$ cat config.mk
export PLATFORM = asap7
export DESIGN_NAME = debug_dump_engine
export DESIGN_NICKNAME = d
export VERILOG_FILES = /design/src/rtl/debug_dump_engine_pkg.sv /design/src/rtl/debug_dump_engine_bp_edge_detect.sv /design/src/rtl/debug_dump_engine.sv
export SDC_FILE = /design/constraint.sdc
export NUM_CORES = 1
export LEC_CHECK = 0
export ABC_AREA = 0
export BUFFER_PORTS_ARGS = -buffer_cell BUFx2_ASAP7_75t_R
export CAP_MARGIN = 15
export CORE_ASPECT_RATIO = 1.25
export CORE_MARGIN = 0.75
export CORE_UTILIZATION = 24
export CORNER = TC
export DETAILED_ROUTE_END_ITERATION = 12
export SYNTH_ARGS = -nofsm -noshare
export SYNTH_HDL_FRONTEND = slang
export SYNTH_HIERARCHICAL = 1
export SYNTH_MINIMUM_KEEP_SIZE = 0
export SYNTH_SLANG_ARGS = --single-unit
$ cat constraint.sdc
# times in ps, capacitances in fF
create_clock -name clk -period 430 [get_ports clk]
set_input_delay 21.5 -clock clk [delete_from_list [all_inputs] [get_ports clk]]
set_output_delay 21.5 -clock clk [all_outputs]
set_load 0.5 [all_outputs]
$ cat src/rtl/debug_dump_engine_pkg.sv
// Shared constants for the debug dump engine: FSM encoding, stream tags, default widths.
package debug_dump_engine_pkg;

    localparam int XLEN_DEF = 32;

    localparam logic [1:0] ST_IDLE = 2'd0;
    localparam logic [1:0] ST_HDR  = 2'd1;
    localparam logic [1:0] ST_LOAD = 2'd2;
    localparam logic [1:0] ST_SEND = 2'd3;

    localparam logic [5:0] TAG_PC = 6'h20;

endpackage

$ cat src/rtl/debug_dump_engine_bp_edge_detect.sv
// PC breakpoint comparator with rising-edge detection so a CPU parked on bp_pc fires once.
module bp_edge_detect
    import debug_dump_engine_pkg::*;
#(
    parameter int XLEN = XLEN_DEF
) (
    input  logic            clk,
    input  logic            reset,
    input  logic            bp_en,
    input  logic [XLEN-1:0] bp_pc,
    input  logic [XLEN-1:0] fetch_pc,
    output logic            bp_rise
);

    logic bp_hit;
    logic bp_prev_q;
    logic bp_prev_d;

    always_comb begin
        bp_hit    = bp_en && (fetch_pc == bp_pc);
        bp_prev_d = bp_hit;
        bp_rise   = bp_hit && !bp_prev_q;
    end

    always_ff @(posedge clk or posedge reset) begin
        if (reset) bp_prev_q <= 1'b0;
        else       bp_prev_q <= bp_prev_d;
    end

endmodule

$ cat src/rtl/debug_dump_engine.sv
// Snapshots fetchPC and sweeps the computer's debug register port, streaming a PC header
// followed by one word per register over a valid/ready interface.
module debug_dump_engine
    import debug_dump_engine_pkg::*;
#(
    parameter int XLEN     = XLEN_DEF,
    parameter int NUM_REGS = 32,
    parameter int SEL_W    = 5
) (
    input  logic             clk,
    input  logic             reset,
    input  logic             start,
    input  logic             bp_en,
    input  logic [XLEN-1:0]  bp_pc,
    input  logic [XLEN-1:0]  fetchPC,
    output logic [SEL_W-1:0] debug_reg_select,
    input  logic [XLEN-1:0]  debug_reg_out,
    output logic             m_valid,
    input  logic             m_ready,
    output logic [XLEN-1:0]  m_data,
    output logic [5:0]       m_tag,
    output logic             m_last,
    output logic             busy,
    output logic [7:0]       dump_count
);

    localparam logic [4:0] LAST_IDX = 5'(NUM_REGS - 1);

    logic [1:0]       state_q, state_d;
    logic [4:0]       idx_q, idx_d;
    logic [SEL_W-1:0] sel_q, sel_d;
    logic             m_valid_q, m_valid_d;
    logic [XLEN-1:0]  m_data_q, m_data_d;
    logic [5:0]       m_tag_q, m_tag_d;
    logic             m_last_q, m_last_d;
    logic             busy_q, busy_d;
    logic [7:0]       dump_count_q, dump_count_d;
    logic             bp_rise;
    logic             trigger;

    bp_edge_detect #(.XLEN(XLEN)) u_bp_edge (
        .clk      (clk),
        .reset    (reset),
        .bp_en    (bp_en),
        .bp_pc    (bp_pc),
        .fetch_pc (fetchPC),
        .bp_rise  (bp_rise)
    );

    always_comb begin
        trigger      = start || bp_rise;
        state_d      = state_q;
        idx_d        = idx_q;
        sel_d        = sel_q;
        m_valid_d    = m_valid_q;
        m_data_d     = m_data_q;
        m_tag_d      = m_tag_q;
        m_last_d     = m_last_q;
        dump_count_d = dump_count_q;
        case (state_q)
            ST_IDLE: begin
                if (trigger) begin
                    m_data_d  = fetchPC;
                    m_tag_d   = TAG_PC;
                    m_last_d  = 1'b0;
                    m_valid_d = 1'b1;
                    idx_d     = 5'd0;
                    state_d   = ST_HDR;
                end
            end
            ST_HDR: begin
                if (m_ready) begin
                    m_valid_d = 1'b0;
                    sel_d     = '0;
                    state_d   = ST_LOAD;
                end
            end
            ST_LOAD: begin
                // select was updated on the previous edge, so debug_reg_out is settled here
                m_data_d  = debug_reg_out;
                m_tag_d   = {1'b0, idx_q};
                m_last_d  = (idx_q == LAST_IDX);
                m_valid_d = 1'b1;
                state_d   = ST_SEND;
            end
            ST_SEND: begin
                if (m_ready) begin
                    m_valid_d = 1'b0;
                    if (m_last_q) begin
                        m_last_d     = 1'b0;
                        sel_d        = '0;
                        dump_count_d = dump_count_q + 8'd1;
                        state_d      = ST_IDLE;
                    end else begin
                        idx_d   = idx_q + 5'd1;
                        sel_d   = SEL_W'(idx_q + 5'd1);
                        state_d = ST_LOAD;
                    end
                end
            end
            default: state_d = ST_IDLE;
        endcase
        busy_d = (state_d != ST_IDLE);
    end

    always_ff @(posedge clk or posedge reset) begin
        if (reset) begin
            state_q      <= ST_IDLE;
            idx_q        <= '0;
            sel_q        <= '0;
            m_valid_q    <= 1'b0;
            m_data_q     <= '0;
            m_tag_q      <= '0;
            m_last_q     <= 1'b0;
            busy_q       <= 1'b0;
            dump_count_q <= '0;
        end else begin
            state_q      <= state_d;
            idx_q        <= idx_d;
            sel_q        <= sel_d;
            m_valid_q    <= m_valid_d;
            m_data_q     <= m_data_d;
            m_tag_q      <= m_tag_d;
            m_last_q     <= m_last_d;
            busy_q       <= busy_d;
            dump_count_q <= dump_count_d;
        end
    end

    assign debug_reg_select = sel_q;
    assign m_valid          = m_valid_q;
    assign m_data           = m_data_q;
    assign m_tag            = m_tag_q;
    assign m_last           = m_last_q;
    assign busy             = busy_q;
    assign dump_count       = dump_count_q;

endmodule
[Yosys cells after proc, flatten, opt, wreduce, memory -nomap -nowiden]
Index checks and enable logic that the tools add are counted.
Word-level totals
  register bits: 62
  bits of input ports: 101
  logic and storage cells: 61
Cells by class
  $add $sub $neg: 2
  equality and inequality tests: 10
  mux-type cells: 22
  reductions and logical operators: 17
Operators with widths (count)
  $pmux 32 s2: 1
  $eq 32x32->1: 1
  $mux 32: 1
  $mux 5: 6
  $pmux 5 s2: 2
  $pmux 6 s2: 1
  $reduce_and 3->1: 3
  $add 8x1->8 const B: 1
  $mux 2: 4
  $ne 2x2->1 const B: 4
  $pmux 2 s4: 1
  $reduce_bool 2->1: 4
  $mux 6: 1
  $pmux 1 s3: 2
  $add 5x1->5 const B: 1
  $eq 5x5->1 const B: 1
  $eq 2x2->1 const B: 2
  $reduce_and 2->1: 2
  $reduce_and 4->1: 1
  $mux 1: 3
  $reduce_bool 3->1: 1
  $eq 2x1->1 const B: 1
  $logic_and 1x1->1: 2
  $logic_not 2->1: 1
  4 further kinds: 4

[Longest topological paths before layout]
Gate-level depths: netlist of the first run.
  word-level depth: 7
  depth in mapped cells: 10
  mapped depth without buffers: 9

[Hierarchy]
The synthesis of the first run kept the hierarchy.
Modules (own cells, without submodules)
  debug_dump_engine: times used 1, cells each 343, area each 46.583 um^2, seq. area each 23.124 um^2
  bp_edge_detect: times used 1, cells each 72, area each 7.654 um^2, seq. area each 0.379 um^2

[Worst setup path after synthesis of the first run]
Ideal clock, no wire load.
  path type: input -> register
  start: input port fetchPC[19]
  end: register m_tag_q[5] (netlist: m_tag[5])
  data arrival time: 307.9 ps
  path slack: 103.2 ps
  stages on the path: 10
  path buffers: 2
  cell sequence: XOR2x2 > OR4x1 > OR4x1 > OR4x2 > NOR2x2 > NOR2x1 > AOI21x1 > BUFx2 > BUFx2 > OA21x2
Between the ends
  longest elaborated chain between the ends: 6
Ends and longest elaborated chain
  start, declared: RTL line debug_dump_engine.sv:15  | input logic [XLEN-1:0] fetchPC,
  $eq 32x32->1: RTL line debug_dump_engine_bp_edge_detect.sv:20  | bp_hit = bp_en && (fetch_pc == bp_pc);
  $logic_and 1x1->1: RTL line debug_dump_engine_bp_edge_detect.sv:20
  $logic_and 1x1->1: RTL line debug_dump_engine_bp_edge_detect.sv:22  | bp_rise = bp_hit && !bp_prev_q;
  named net bp_rise: RTL line debug_dump_engine.sv:38  | logic bp_rise;
  $logic_or 1x1->1: RTL line debug_dump_engine.sv:51  | trigger = start || bp_rise;
  $ne 2x2->1 (no source line)
  $reduce_and 2->1 (no source line)
  end signal, assigned: RTL line debug_dump_engine.sv:123  | m_tag_q <= m_tag_d;
  end, declared: RTL line debug_dump_engine.sv:34  | logic [5:0] m_tag_q, m_tag_d;
The timed path passes the listed nets, and every way through them passes these cells.
A chain may end at the register's enable or synchronous reset.

[Worst setup path in the final report of the first run]
  start: register state_q[1]
  end: register m_data_q[28] (netlist: m_data[28])
Between the ends
  longest elaborated chain between the ends: 3
Ends and longest elaborated chain
  start, declared: RTL line debug_dump_engine.sv:29  | logic [1:0] state_q, state_d;
  start signal, assigned: RTL line debug_dump_engine.sv:118  | state_q <= state_d;
  $eq 2x2->1 / $logic_not 2->1 (equally long branches): RTL line debug_dump_engine.sv:60  | case (state_q)
  $reduce_bool 2->1 (no source line) / $ne 2x2->1 (equally long branches)
  $reduce_and 2->1 (no source line)
  end signal, assigned: RTL line debug_dump_engine.sv:122  | m_data_q <= m_data_d;
  end, declared: RTL line debug_dump_engine.sv:33  | logic [XLEN-1:0] m_data_q, m_data_d;
Several ways; a longest one is shown, not always the timed one.

==> results of run 1 <==
## critical path: stages (launching register included)
cell,delay (ps)
DFFASRHQNx1,84
BUFx3,60
AO21x1,42
BUFx6f,33
AO21x1,26
OA21x2,21
## synthesized netlist by cell type (all sizes together) (2+ instances only)
| master | n | area share |
|---|---|---|
| OAI22 | 11 | 0.030 |
| OR3 | 39 | 0.063 |
| INV | 87 | 0.070 |
| AO32 | 5 | 0.011 |
| AO21 | 71 | 0.11 |
| OA21 | 38 | 0.072 |
| NOR2 | 5 | 0.0091 |
| OAI21 | 9 | 0.019 |
| NAND2 | 5 | 0.0081 |
| BUF | 23 | 0.031 |
| XNOR2 | 9 | 0.027 |
| AND3 | 2 | 0.0032 |
| TIEHI | 2 | 0.0016 |
| AO22 | 9 | 0.022 |
| AND2 | 6 | 0.0097 |
| OR2 | 3 | 0.0048 |
| DFFASRHQN | 62 | 0.43 |
| XOR2 | 12 | 0.036 |
| OR4 | 13 | 0.025 |
## how the worst min path moves through the flow
stage                      from             endpoint  slack [ps]  cells after the start
after floorplan           reset  u_bp_edge/bp_prev_q           4                      1
after global placement    reset  u_bp_edge/bp_prev_q          28                      2
after detailed placement  reset  u_bp_edge/bp_prev_q          28                      2
after CTS                 reset  u_bp_edge/bp_prev_q           6                      5
after global routing      reset  u_bp_edge/bp_prev_q           5                      5
final                     reset  u_bp_edge/bp_prev_q           9                      5
## report_power, final
part,internal (W),switching [W],total (W)
clock,0.0000584,0.0000619,0.000120
combinational,0.000105,0.0000826,0.000188
sequential,0.000202,0.0000263,0.000228
## cells by family (layout without fill, tap and decap cells)
kind of cell / Yosys count / in the layout
AND/OR/NAND/NOR: 73 / 73
flip-flops: 62 / 62
AO/OA/AOI/OAI: 147 / 147
buffers and inverters: 110 / 269
XOR/XNOR: 21 / 21
other: 2 / 62
## registers in the layout, summed over array words and instances, names as in the netlist
signal	cells
m_valid	1
m_last	1
state_q	2
idx_q	5
busy	1
u_bp_edge/bp_prev_q	1
m_data	32
dump_count	8
debug_reg_select	5
m_tag	6
## layout make-up
cell class,count,share of cell area
multi-input combinational,241,0.346
sequential,62,0.323
tap,124,0.0497
clock buffer,13,0.0194
clock inverter,1,0.00100
inverter,87,0.0525
tie,62,0.0373
timing repair buffer,168,0.171
## layer usage
layer	global-route usage	part of all wire	vias to the layer above
M7	0	0	-
M6	0	0	0
M5	0.0366	0.060	0
M4	0.0222	0.083	88
M3	0.137	0.46	299
M2	0.168	0.40	2484
M1	-	-	1750
## placed cells by master (no fill, tap or decap), drive strengths merged
| master | Yosys | final |
|---|---|---|
| BUF | 23 | 181 |
| OR2 | 3 | 3 |
| OR3 | 39 | 39 |
| AOI22 | 1 | 1 |
| OAI22 | 11 | 11 |
| AO32 | 5 | 5 |
| INV | 87 | 88 |
| OA33 | 1 | 1 |
| OR4 | 13 | 13 |
| TIEHI | 2 | 62 |
| OAI21 | 9 | 9 |
| AO21 | 71 | 71 |
| AO22 | 9 | 9 |
| AO222 | 1 | 1 |
| DFFASRHQN | 62 | 62 |
| XNOR2 | 9 | 9 |
| OA21 | 38 | 38 |
| AOI21 | 1 | 1 |
| NOR2 | 5 | 5 |
| AND3 | 2 | 2 |
| NAND2 | 5 | 5 |
| XOR2 | 12 | 12 |
| AND2 | 6 | 6 |
## per-stage QoR
| stage | hold slack, ps | area [um2] | util |
|---|---|---|---|
| after floorplan | 3.87 | 56.9 | - |
| after global placement | 27.9 | 71.0 | 0.317 |
| after detailed placement | 27.6 | 71.0 | 0.317 |
| after CTS | 6.35 | 72.7 | 0.324 |
| after global routing | 4.93 | 72.7 | 0.324 |
| final | 9.36 | 72.7 | 0.324 |
==> metrics.md, run 1 <==
| Metric | Value |
|---|---|
| Worst r2r dst | m_data[28] |
| Power, Total | 0.000536 W |
| Final net count | 732 |
| Crit path arrival time | 347 ps |
| CTS tree | built |
| Largest family of logic cells by synthesized area | compound AO/OA/AOI/OAI gates |
| Worst setup endpoint | m_data[28] |
| Final wirelength | 1650 um |
| Initial Utilization | 0.242 |
| CP endpoint kind | flip-flop |
| Flops & latches, synth | 62 |
| Wire length on M3 | 751 um |
| Status | completed |
| Sequential fraction of the synthesis area | 0.433 |
| # Post-CTS Setup Buffers | 0 |
| Worst slew pin tran | 225 ps |
| Die H | 18.3 um |
| XOR/XNOR Fraction of Synth Area | 0.0629 |
| Ys Warns | 33 |
| R2R cell count | 5 |
| Rel. slew slack | 0.298 |
| Asr flop ratio synth | 1.00 |
| Buffers on Ports | 154 |
| Largest net degree at the start of global routing | 49 |
| Crit path launch | state_q[1] |
| Reg clk slew, reported paths | 21 ps |
| CTS Buffer Depth | 2 |
| Gr ovfl total | 0 |
| Iter 0 DRT Violations | 105 |
| Placed Instances | 740 |
| Core ar. | 224 um2 |
| Drt wl/cell | 2.17 um |
| Share of cells above drive strength 1 | 0.397 |
| M2 WL | 658 um |
| ANT cells | 0 |
| Gpl congestion | 0.540 |
| Hold WC Path Type | in -> async |
| Final setup violation count | 0 |
| DIE WIDTH | 14.9 um |
| R2r setup slk | 129 ps |
| Inserted Clock Buffers | 9 |
| Syn_area_per_cell | 0.131 um2 |
| Final HPWL DP | 1280 um |
| Peak supply drop | 1.68 mV |
| Post-synthesis cell area | 54.2 um2 |
| Worst Path Class, Setup | reg -> reg |
| # rows | 62 |
| TNS Setup | 0 ps |
| Area occupied by multi-input gates | 25.2 um2 |
| Crit path launch type | flip-flop |
| Routed wl M4 | 137 um |
| Register area | 23.5 um2 |
| Clock root buffer master | BUFx4 |
| # DRC | 0 |
| Crit path time final | 301 ps |
| Global-route wire length before repair | 2480 um |
| Worst Path Required | 476 ps |
| Post-route insts no fill | 758 |
| Peak fanout along the critical path | 34 |
| Main synth FF type | DFFASRHQNx1 |
| Final ANT Viol Nets | 0 |
| Reg2reg start | state_q[1] |
| Cells after Synth | 415 |
| Pleak | 48.4 nW |
| Number of vias per cell | 6.10 |
| Resized cells post-CTS | 0 |
| H-tree levels | 3 |
| Post-synthesis cell type count | 28 |
| Placement Setup Slack | 72.5 ps |
| Total GRT Usage | 0.0739 |
| Maxcap violations | 0 |
| Vias | 4,621 |
| Layout area overhead | 34.1% |
| Cts hold-fix bufs | 4 |
| Final max-slew violation count | 0 |
| Vias in the first global route | 4,474 |
| Maximum clock rate | 3320 MHz |
| Post-synthesis simple-gate area fraction | 0.123 |
| Compound-Gate Fraction of Synth Area | 0.278 |
| Worst setup margin | 129 ps |
| Adder-Cell Fraction of Synth Area | 0 |
| Clock Latency Late Sink | 63 ps |
| Hold Fails Final Rpt | 0 |
| Drt first pass iters | 3 |
| Crit share post-route | 0.701 |
| RSZ-0062 raised after global routing | false |
| Layout fillers | 1,165 |
| Clock Skew | 3.82 ps |
| IO Count | 155 |
| Die ar. | 274 um2 |
| Sink Count | 62 |
| Pwr Density | 7370 mW/mm2 |
(Power assumes the default switching activity.)
==> inputs of run 2 (changes only) <==
Clock period 430 ps to 290 ps, I/O delays scaled along.
==> run 2 against run 1 <==
Net effect: design area up 3.7%; register-to-register slack worse by 96 ps; via count up 5.5%; clock power up 65%; non-clock buffer count up 25; count of clock-buffer cells in the layout up 1; clock skew down 0.51 ps; critical path type is now in -> reg; largest cell class unchanged; largest power group unchanged.
==> metrics.md, run 2 (synthesis gave the netlist of run 1 again) <==
| Metric | Value |
|---|---|
| Status | completed |
| Maximum clock rate | 3670 MHz |
| IO Count | 155 (unchanged) |
| Crit path launch type | input pin |
| Peak fanout along the critical path | 18 (-47%) |
| Share of cells above drive strength 1 | 0.424 (+0.0261) |
| # DRC | 0 (unchanged) |
| Resized cells post-CTS | 0 (unchanged) |
| Final HPWL DP | 1330 um (+3.8%) |
| Crit path arrival time | 329 ps (-19 ps) |
| Most used cell, CP | OR4x1 |
| Layout Utilization | 0.337 (+0.0122) |
| Layout fillers | 1,163 (-0.17%) |
| Drt wl/cell | 2.14 um (-1.6%) |
| Worst slew pin tran | 103 ps (-122 ps) |
| Worst path slowest cell | OR4x2 |
| Maxcap violations | 0 (unchanged) |
| Final ANT Viol Nets | 0 (unchanged) |
| Die H | 18.3 um (unchanged) |
| CTS tree | built |
| Reg2reg start | state_q[0] |
| ANT cells | 0 (unchanged) |
| Area occupied by multi-input gates | 25.2 um2 (about the same) |
| Drt first pass iters | 3 (unchanged) |
| R2r setup slk | 33 ps (-96 ps) |
| Placed Instances | 761 (+2.8%) |
| M2 WL | 665 um (+1.1%) |
| Hold Fails Final Rpt | 0 (unchanged) |
| Most crowded layer after global routing | M2 |
| Total GRT Usage | 0.0751 (+0.00120) |
| Final setup violation count | 0 (unchanged) |
| Global-route wire length before repair | 2500 um (+1.1%) |
| Final net count | 757 (+3.4%) |
| M2 Use GR | 0.172 (+0.00406) |
| Crit path time final | 272 ps |
| Wire length on M3 | 767 um (+2.1%) |
| Register area | 23.5 um2 (unchanged) |
| Worst r2r dst | m_data[12] |
| RSZ-0062 raised after global routing | false |
| Initial Utilization | 0.242 (unchanged) |
| H-tree levels | 3 (unchanged) |
| TNS Setup | 0 ps (unchanged) |
| Reg clk slew, reported paths | 21 ps (about the same) |
| Post-route insts no fill | 785 (+3.6%) |
| Final wirelength | 1680 um (+1.9%) |
| Slowest stage delay, CP | 45 ps (-39 ps) |
| Buffers on Ports | 154 (unchanged) |
| Worst setup endpoint | m_data[27] |
| M3 Usage GRT | 0.141 (+0.00329) |
| Rel. slew slack | 0.679 (+0.381) |
| Power, Total | 0.000829 W (+55%) |
| Clock Skew | 3.32 ps (-0.506 ps) |
| R2R cell count | 5 (unchanged) |
| Crit share post-route | 0.940 |
| Pleak | 52.2 nW (+7.8%) |
| Worst Path Required | 346 ps (-130 ps) |
| # rows | 62 (unchanged) |
| CP Cell Sequence | BUFx2 -> XOR2x2 -> OR4x1 -> OR4x1 -> OR4x2 -> NOR2x2 -> NOR2x1 -> AO21x2 -> BUFx6f -> AO21x1 -> OA21x2 |
| Hold WC Path Type | in -> reg |
| Gpl congestion | 0.546 (+1.1%) |
| Worst Path Class, Setup | in -> reg |
| Final max-slew violation count | 0 (unchanged) |
| Most frequent cells in the layout | BUFx2, INVx1, AO21x1 |
| Largest net degree at the start of global routing | 41 (-16%) |
| Number of vias per cell | 6.21 (+1.8%) |
| Grt M4 use | 0.0275 (+0.00533) |
| Vias in the first global route | 4,620 (+3.3%) |
| Die ar. | 274 um2 (unchanged) |
| Placement Setup Slack | -46.2 ps (-119 ps) |
| Routed wl M4 | 167 um (+22%) |
| Layout area overhead | 39.1% |
| Worst setup margin | 17.5 ps (-111 ps) |
| Vias | 4,873 (+5.5%) |
| CP endpoint kind | flip-flop |
| Max reg flops | 32 (unchanged) |
| Iter 0 DRT Violations | 112 (+6.7%) |
| Most common cell after layout, fill and taps aside | BUFx2 |
| Sink Count | 62 (unchanged) |
| Gr ovfl total | 0 (unchanged) |
| Clock root buffer master | BUFx4 |
| Core ar. | 224 um2 (unchanged) |
| Crit path launch | fetchPC[31] |
| Inserted Clock Buffers | 9 (unchanged) |
| DIE WIDTH | 14.9 um (unchanged) |
| Clock Latency Late Sink | 62 ps (about the same) |
| Pwr Density | 11,000 mW/mm2 (+49%) |
| Peak supply drop | 2.33 mV (+39%) |
| CTS Buffer Depth | 2 (unchanged) |
[run 2: changes by cell type in the layout (fill, tap and decap cells not counted)]
cell,before,now
AO21x1,71,70
AO21x2,0,1
INVx4,0,1
BUFx6f,1,6
BUFx2,160,164
BUFx3,9,25
BUFx10,0,1
[run 2: final cells by class]
class / instances / share of cell area
Clock buffer: 14 / 0.0214
Clock inverter: 2 / 0.00213
Sequential cell: 62 / 0.311
Tie cell: 62 / 0.0359
Multi-Input combinational cell: 241 / 0.333
Tap cell: 124 / 0.0479
Timing Repair Buffer: 193 / 0.197
Inverter: 87 / 0.0506
[run 2: worst min-delay path by stage]
stage               cells after the start         from                   to  slack, ps
finish                                  4  fetchPC[20]           m_data[20]          4
global route                            4  fetchPC[19]           m_data[19]        0.7
CTS                                     4  fetchPC[20]           m_data[20]        0.5
detailed placement                      2        reset  u_bp_edge/bp_prev_q         19
global placement                        2        reset  u_bp_edge/bp_prev_q         20
floorplan                               1        reset  u_bp_edge/bp_prev_q         -3
[run 2: per-stage QoR]
stage                     hold slack, ps  cell area (um2)
final                               3.59             75.5
after global placement              19.9             73.1
after detailed placement            19.2             73.1
after global routing               0.688             75.5
after CTS                          0.467             75.2
after floorplan                    -3.13             57.3
[run 2: layer usage]
| metal | vias to the layer above | share of wire |
|---|---|---|
| M1 | 1801 | - |
| M2 | 2652 | 0.40 |
| M3 | 324 | 0.46 |
| M4 | 96 | 0.10 |
| M5 | 0 | 0.046 |
| M6 | 0 | 0 |
| M7 | - | 0 |
[run 2: power breakdown]
part	switching [W]	total, W	internal [W]
sequential	0.0000336	0.000333	0.000299
combinational	0.000132	0.000299	0.000166
clock	0.0000955	0.000198	0.000102
[run 2: repair_timing]
| action | 4_1_cts | 5_1_grt |
|---|---|---|
| hold endpoints to repair | 28 | 3 |
| endpoints found under the setup margin | 0 | 0 |
| setup buffers | 0 | 0 |
| hold buffers | 5 | 3 |
[run 2: critical path: cells and delay by family]
| kind | cells | cell delay, ps |
|---|---|---|
| simple gates | 5 | 156 |
| buf+inv | 2 | 44 |
| compound gates | 3 | 76 |
| xor+xnor | 1 | 30 |
==> inputs of run 3 (changes only) <==
Settings changed: SYNTH_HIERARCHICAL 1 to default, SYNTH_MINIMUM_KEEP_SIZE 0 to default.
==> run 3 against run 2 <==
Net effect: critical path depth shrank 5; final cell count grew 5.9%; combinational power fell by 5%; clock power grew 7%; maximum frequency down 3.5%; flip-flop and latch count did not move; register-to-register slack worse by 25 ps; global-route usage is 0.20 points lower; first-iteration DRC count down 4.5%; synthesized area increased by 7.3%; setup slack worse by 9.9 ps; synthesized cell count grew 8.0%; highest routed layer unchanged.
==> metrics.md, run 3 <==
| Metric | Value |
|---|---|
| Status | completed |
| Die H | 18.9 um (+3.3%) |
| Gr ovfl total | 0 (unchanged) |
| R2R cell count | 6 (+1) |
| Core ar. | 240 um2 (+7.0%) |
| Drt wl/cell | 2.13 um (-0.47%) |
| Flops & latches, synth | 62 (unchanged) |
| Peak fanout along the critical path | 3 (-15) |
| Power, Total | 0.000807 W (-2.8%) |
| Worst slew pin tran | 111 ps (+8.26 ps) |
| Placed Instances | 812 (+6.7%) |
| Initial Utilization | 0.243 (+0.000644) |
| Final HPWL DP | 1420 um (+6.7%) |
| Max reg flops | 32 (unchanged) |
| Crit share post-route | 0.974 (+0.0343) |
| Gpl congestion | 0.584 (+6.9%) |
| Most frequent cells in the layout | BUFx2, INVx1, DFFASRHQNx1, TIEHIx1, AO21x1 |
| Largest net degree at the start of global routing | 43 (+4.9%) |
| TNS Setup | 0 ps (unchanged) |
| Final ANT Viol Nets | 0 (unchanged) |
| Post-route insts no fill | 831 (+5.9%) |
| Number of vias per cell | 6.31 (+1.7%) |
| DIE WIDTH | 15.4 um (+3.2%) |
| Pwr Density | 10,000 mW/mm2 (-9.0%) |
| Syn_area_per_cell | 0.130 um2 (-0.64%) |
| CTS tree | built |
| Inserted Clock Buffers | 9 (unchanged) |
| Final wirelength | 1770 um (+5.4%) |
| Share of Yosys cell area claimed by the top area cell type | 0.404 (-0.0293) |
| Peak supply drop | 2.29 mV (-1.9%) |
| CTS Buffer Depth | 2 (unchanged) |
| Layout area overhead | 38.6% |
| Ys Warns | 1 (-97%) |
| Maximum clock rate | 3540 MHz (-3.5%) |
| Vias in the first global route | 5,012 (+8.5%) |
| Pleak | 56.5 nW (+8.1%) |
| Post-synthesis cell area | 58.2 um2 (+7.3%) |
| Main area contributors after synthesis | DFFASRHQNx1, INVx1, OA21x2 |
| Sequential fraction of the synthesis area | 0.404 (-0.0293) |
| Rel. slew slack | 0.653 (-0.0258) |
| Vias | 5,246 (+7.7%) |
| Reg2reg start | state_q[0] |
| Cells after Synth | 448 (+8.0%) |
| Total GRT Usage | 0.0731 (-0.00199) |
| # DRC | 0 (unchanged) |
| Hold WC Path Type | in -> async |
| Asr flop ratio synth | 1.00 (unchanged) |
| R2r setup slk | 8 ps (-25 ps) |
| ANT cells | 0 (unchanged) |
| H-tree levels | 3 (unchanged) |
| Crit path time final | 282 ps (+9.94 ps) |
| Iter 0 DRT Violations | 107 (-4.5%) |
| Maxcap violations | 0 (unchanged) |
| Drt first pass iters | 4 (+1) |
| Clock root buffer master | BUFx4 |
| Reg clk slew, reported paths | 21 ps (about the same) |
| Main synth FF type | DFFASRHQNx1 |
| Crit path arrival time | 328 ps (about the same) |
| Share of cells above drive strength 1 | 0.415 (-0.00824) |
| Worst r2r dst | dump_count[7] |
| CP endpoint kind | flip-flop |
| Worst Path Class, Setup | reg -> reg |
| Final max-slew violation count | 0 (unchanged) |
| Most common cell after layout, fill and taps aside | BUFx2 |
| Die ar. | 292 um2 (+6.6%) |
| Buffers on Ports | 154 (unchanged) |
| Layout Utilization | 0.336 (-0.000479) |
| Final setup violation count | 0 (unchanged) |
| Post-synthesis cell type count | 29 (+3.6%) |
| Hold Fails Final Rpt | 0 (unchanged) |
| Clock Latency Late Sink | 63 ps (about the same) |
| Final hold slack | 4.52 ps (+0.939 ps) |
| Synth cell count leaders | INVx1, DFFASRHQNx1, AO21x1 |
| IO Count | 155 (unchanged) |
| Crit path launch type | flip-flop |
| Global-route wire length before repair | 2630 um (+5.0%) |
| Synth area leader | DFFASRHQNx1 |
| Worst Path Required | 336 ps (-11 ps) |
| RSZ-0062 raised after global routing | true |
| Top-count cell post-synth | INVx1 |
| Sink Count | 62 (unchanged) |
| Final net count | 800 (+5.7%) |
| Clock Skew | 3.61 ps (+0.297 ps) |
| # rows | 64 (+3.2%) |
run 3: cell count changes after synthesis, moves of 3 or more:
cell / before / now
AND3x1: 2 / 36
OR5x1: 0 / 6
XOR2x2: 11 / 15
BUFx2: 22 / 18
INVx1: 87 / 95
OAI21x1: 9 / 4
AO21x1: 71 / 40
AO22x1: 9 / 22
OR4x1: 12 / 16
OR3x1: 39 / 36
OAI22x1: 11 / 17
run 3: worst max path at each step:
stage | start | endpoint | slack (ps) | cells past startpoint
2_1_floorplan | state_q[1] | dump_count[7] | -21 | 7
5_1_grt | state_q[0] | dump_count[7] | -2 | 6
6_report | state_q[0] | dump_count[7] | 8 | 6
3_5_place_dp | fetchPC[25] | m_data[17] | -29 | 9
4_1_cts | state_q[1] | dump_count[7] | 3 | 6
3_3_place_gp | fetchPC[25] | m_data[29] | -26 | 9
run 3: layer usage:
layer / routed length [um] / track usage / vias up / share of wire
M1: - / - / 1972 / -
M2: 640 / 0.148 / 2835 / 0.36
M3: 864 / 0.151 / 336 / 0.49
M4: 164 / 0.0295 / 103 / 0.093
M5: 98 / 0.0280 / 0 / 0.055
M6: 0 / 0 / 0 / 0
M7: 0 / 0 / - / 0
run 3: logic make-up (layout without fill, tap and decap cells):
logic type / Yosys count / after routing / share of synthesized area
simple gates: 116 / 116 / 0.183
compound gates: 128 / 128 / 0.244
buf+inv: 118 / 312 / 0.106
xor+xnor: 23 / 23 / 0.0634
other cells: 1 / 62 / 0.000752
flops: 62 / 62 / 0.404
run 3: report_power, final:
part | switching [W] | internal [W]
logic | 0.000126 | 0.000158
clock network | 0.0000942 | 0.000118
registers | 0.0000293 | 0.000281
total | 0.000250 | 0.000557
run 3: per-stage QoR:
| step | setup slack (ps) | instance area, um2 |
|---|---|---|
| floorplan | -20.7 | 60.9 |
| global placement | -26.4 | 78.4 |
| global route | -1.51 | 80.6 |
| CTS | 3.46 | 80.6 |
| detailed placement | -28.9 | 78.4 |
| finish | 7.60 | 80.6 |
run 3: worst max-delay path: stages (launching register included):
cell         delay [ps]
DFFASRHQNx1          65
OR4x1                43
OR3x1                33
OR2x2                28
OR3x1                33
OR3x1                32
XNOR2x2              31
run 3: layout make-up:
type | count | area (um2)
fill | 1221 | 159
multi-input combinational | 267 | 28.5
inverter | 95 | 4.17
clock inverter | 1 | 0.0875
timing repair buffer | 202 | 16.1
clock buffer | 14 | 1.81
tie | 62 | 2.71
tap | 128 | 3.73
sequential | 62 | 23.5
run 3: what timing repair did:
action / in CTS / in global routing
setup buffers: 1 / 0
endpoints found under the hold margin: 27 / 0
endpoints found under the setup margin: 1 / 9
pin swaps: 0 / 1
hold buffers: 3 / 0
resized for setup: 0 / 1
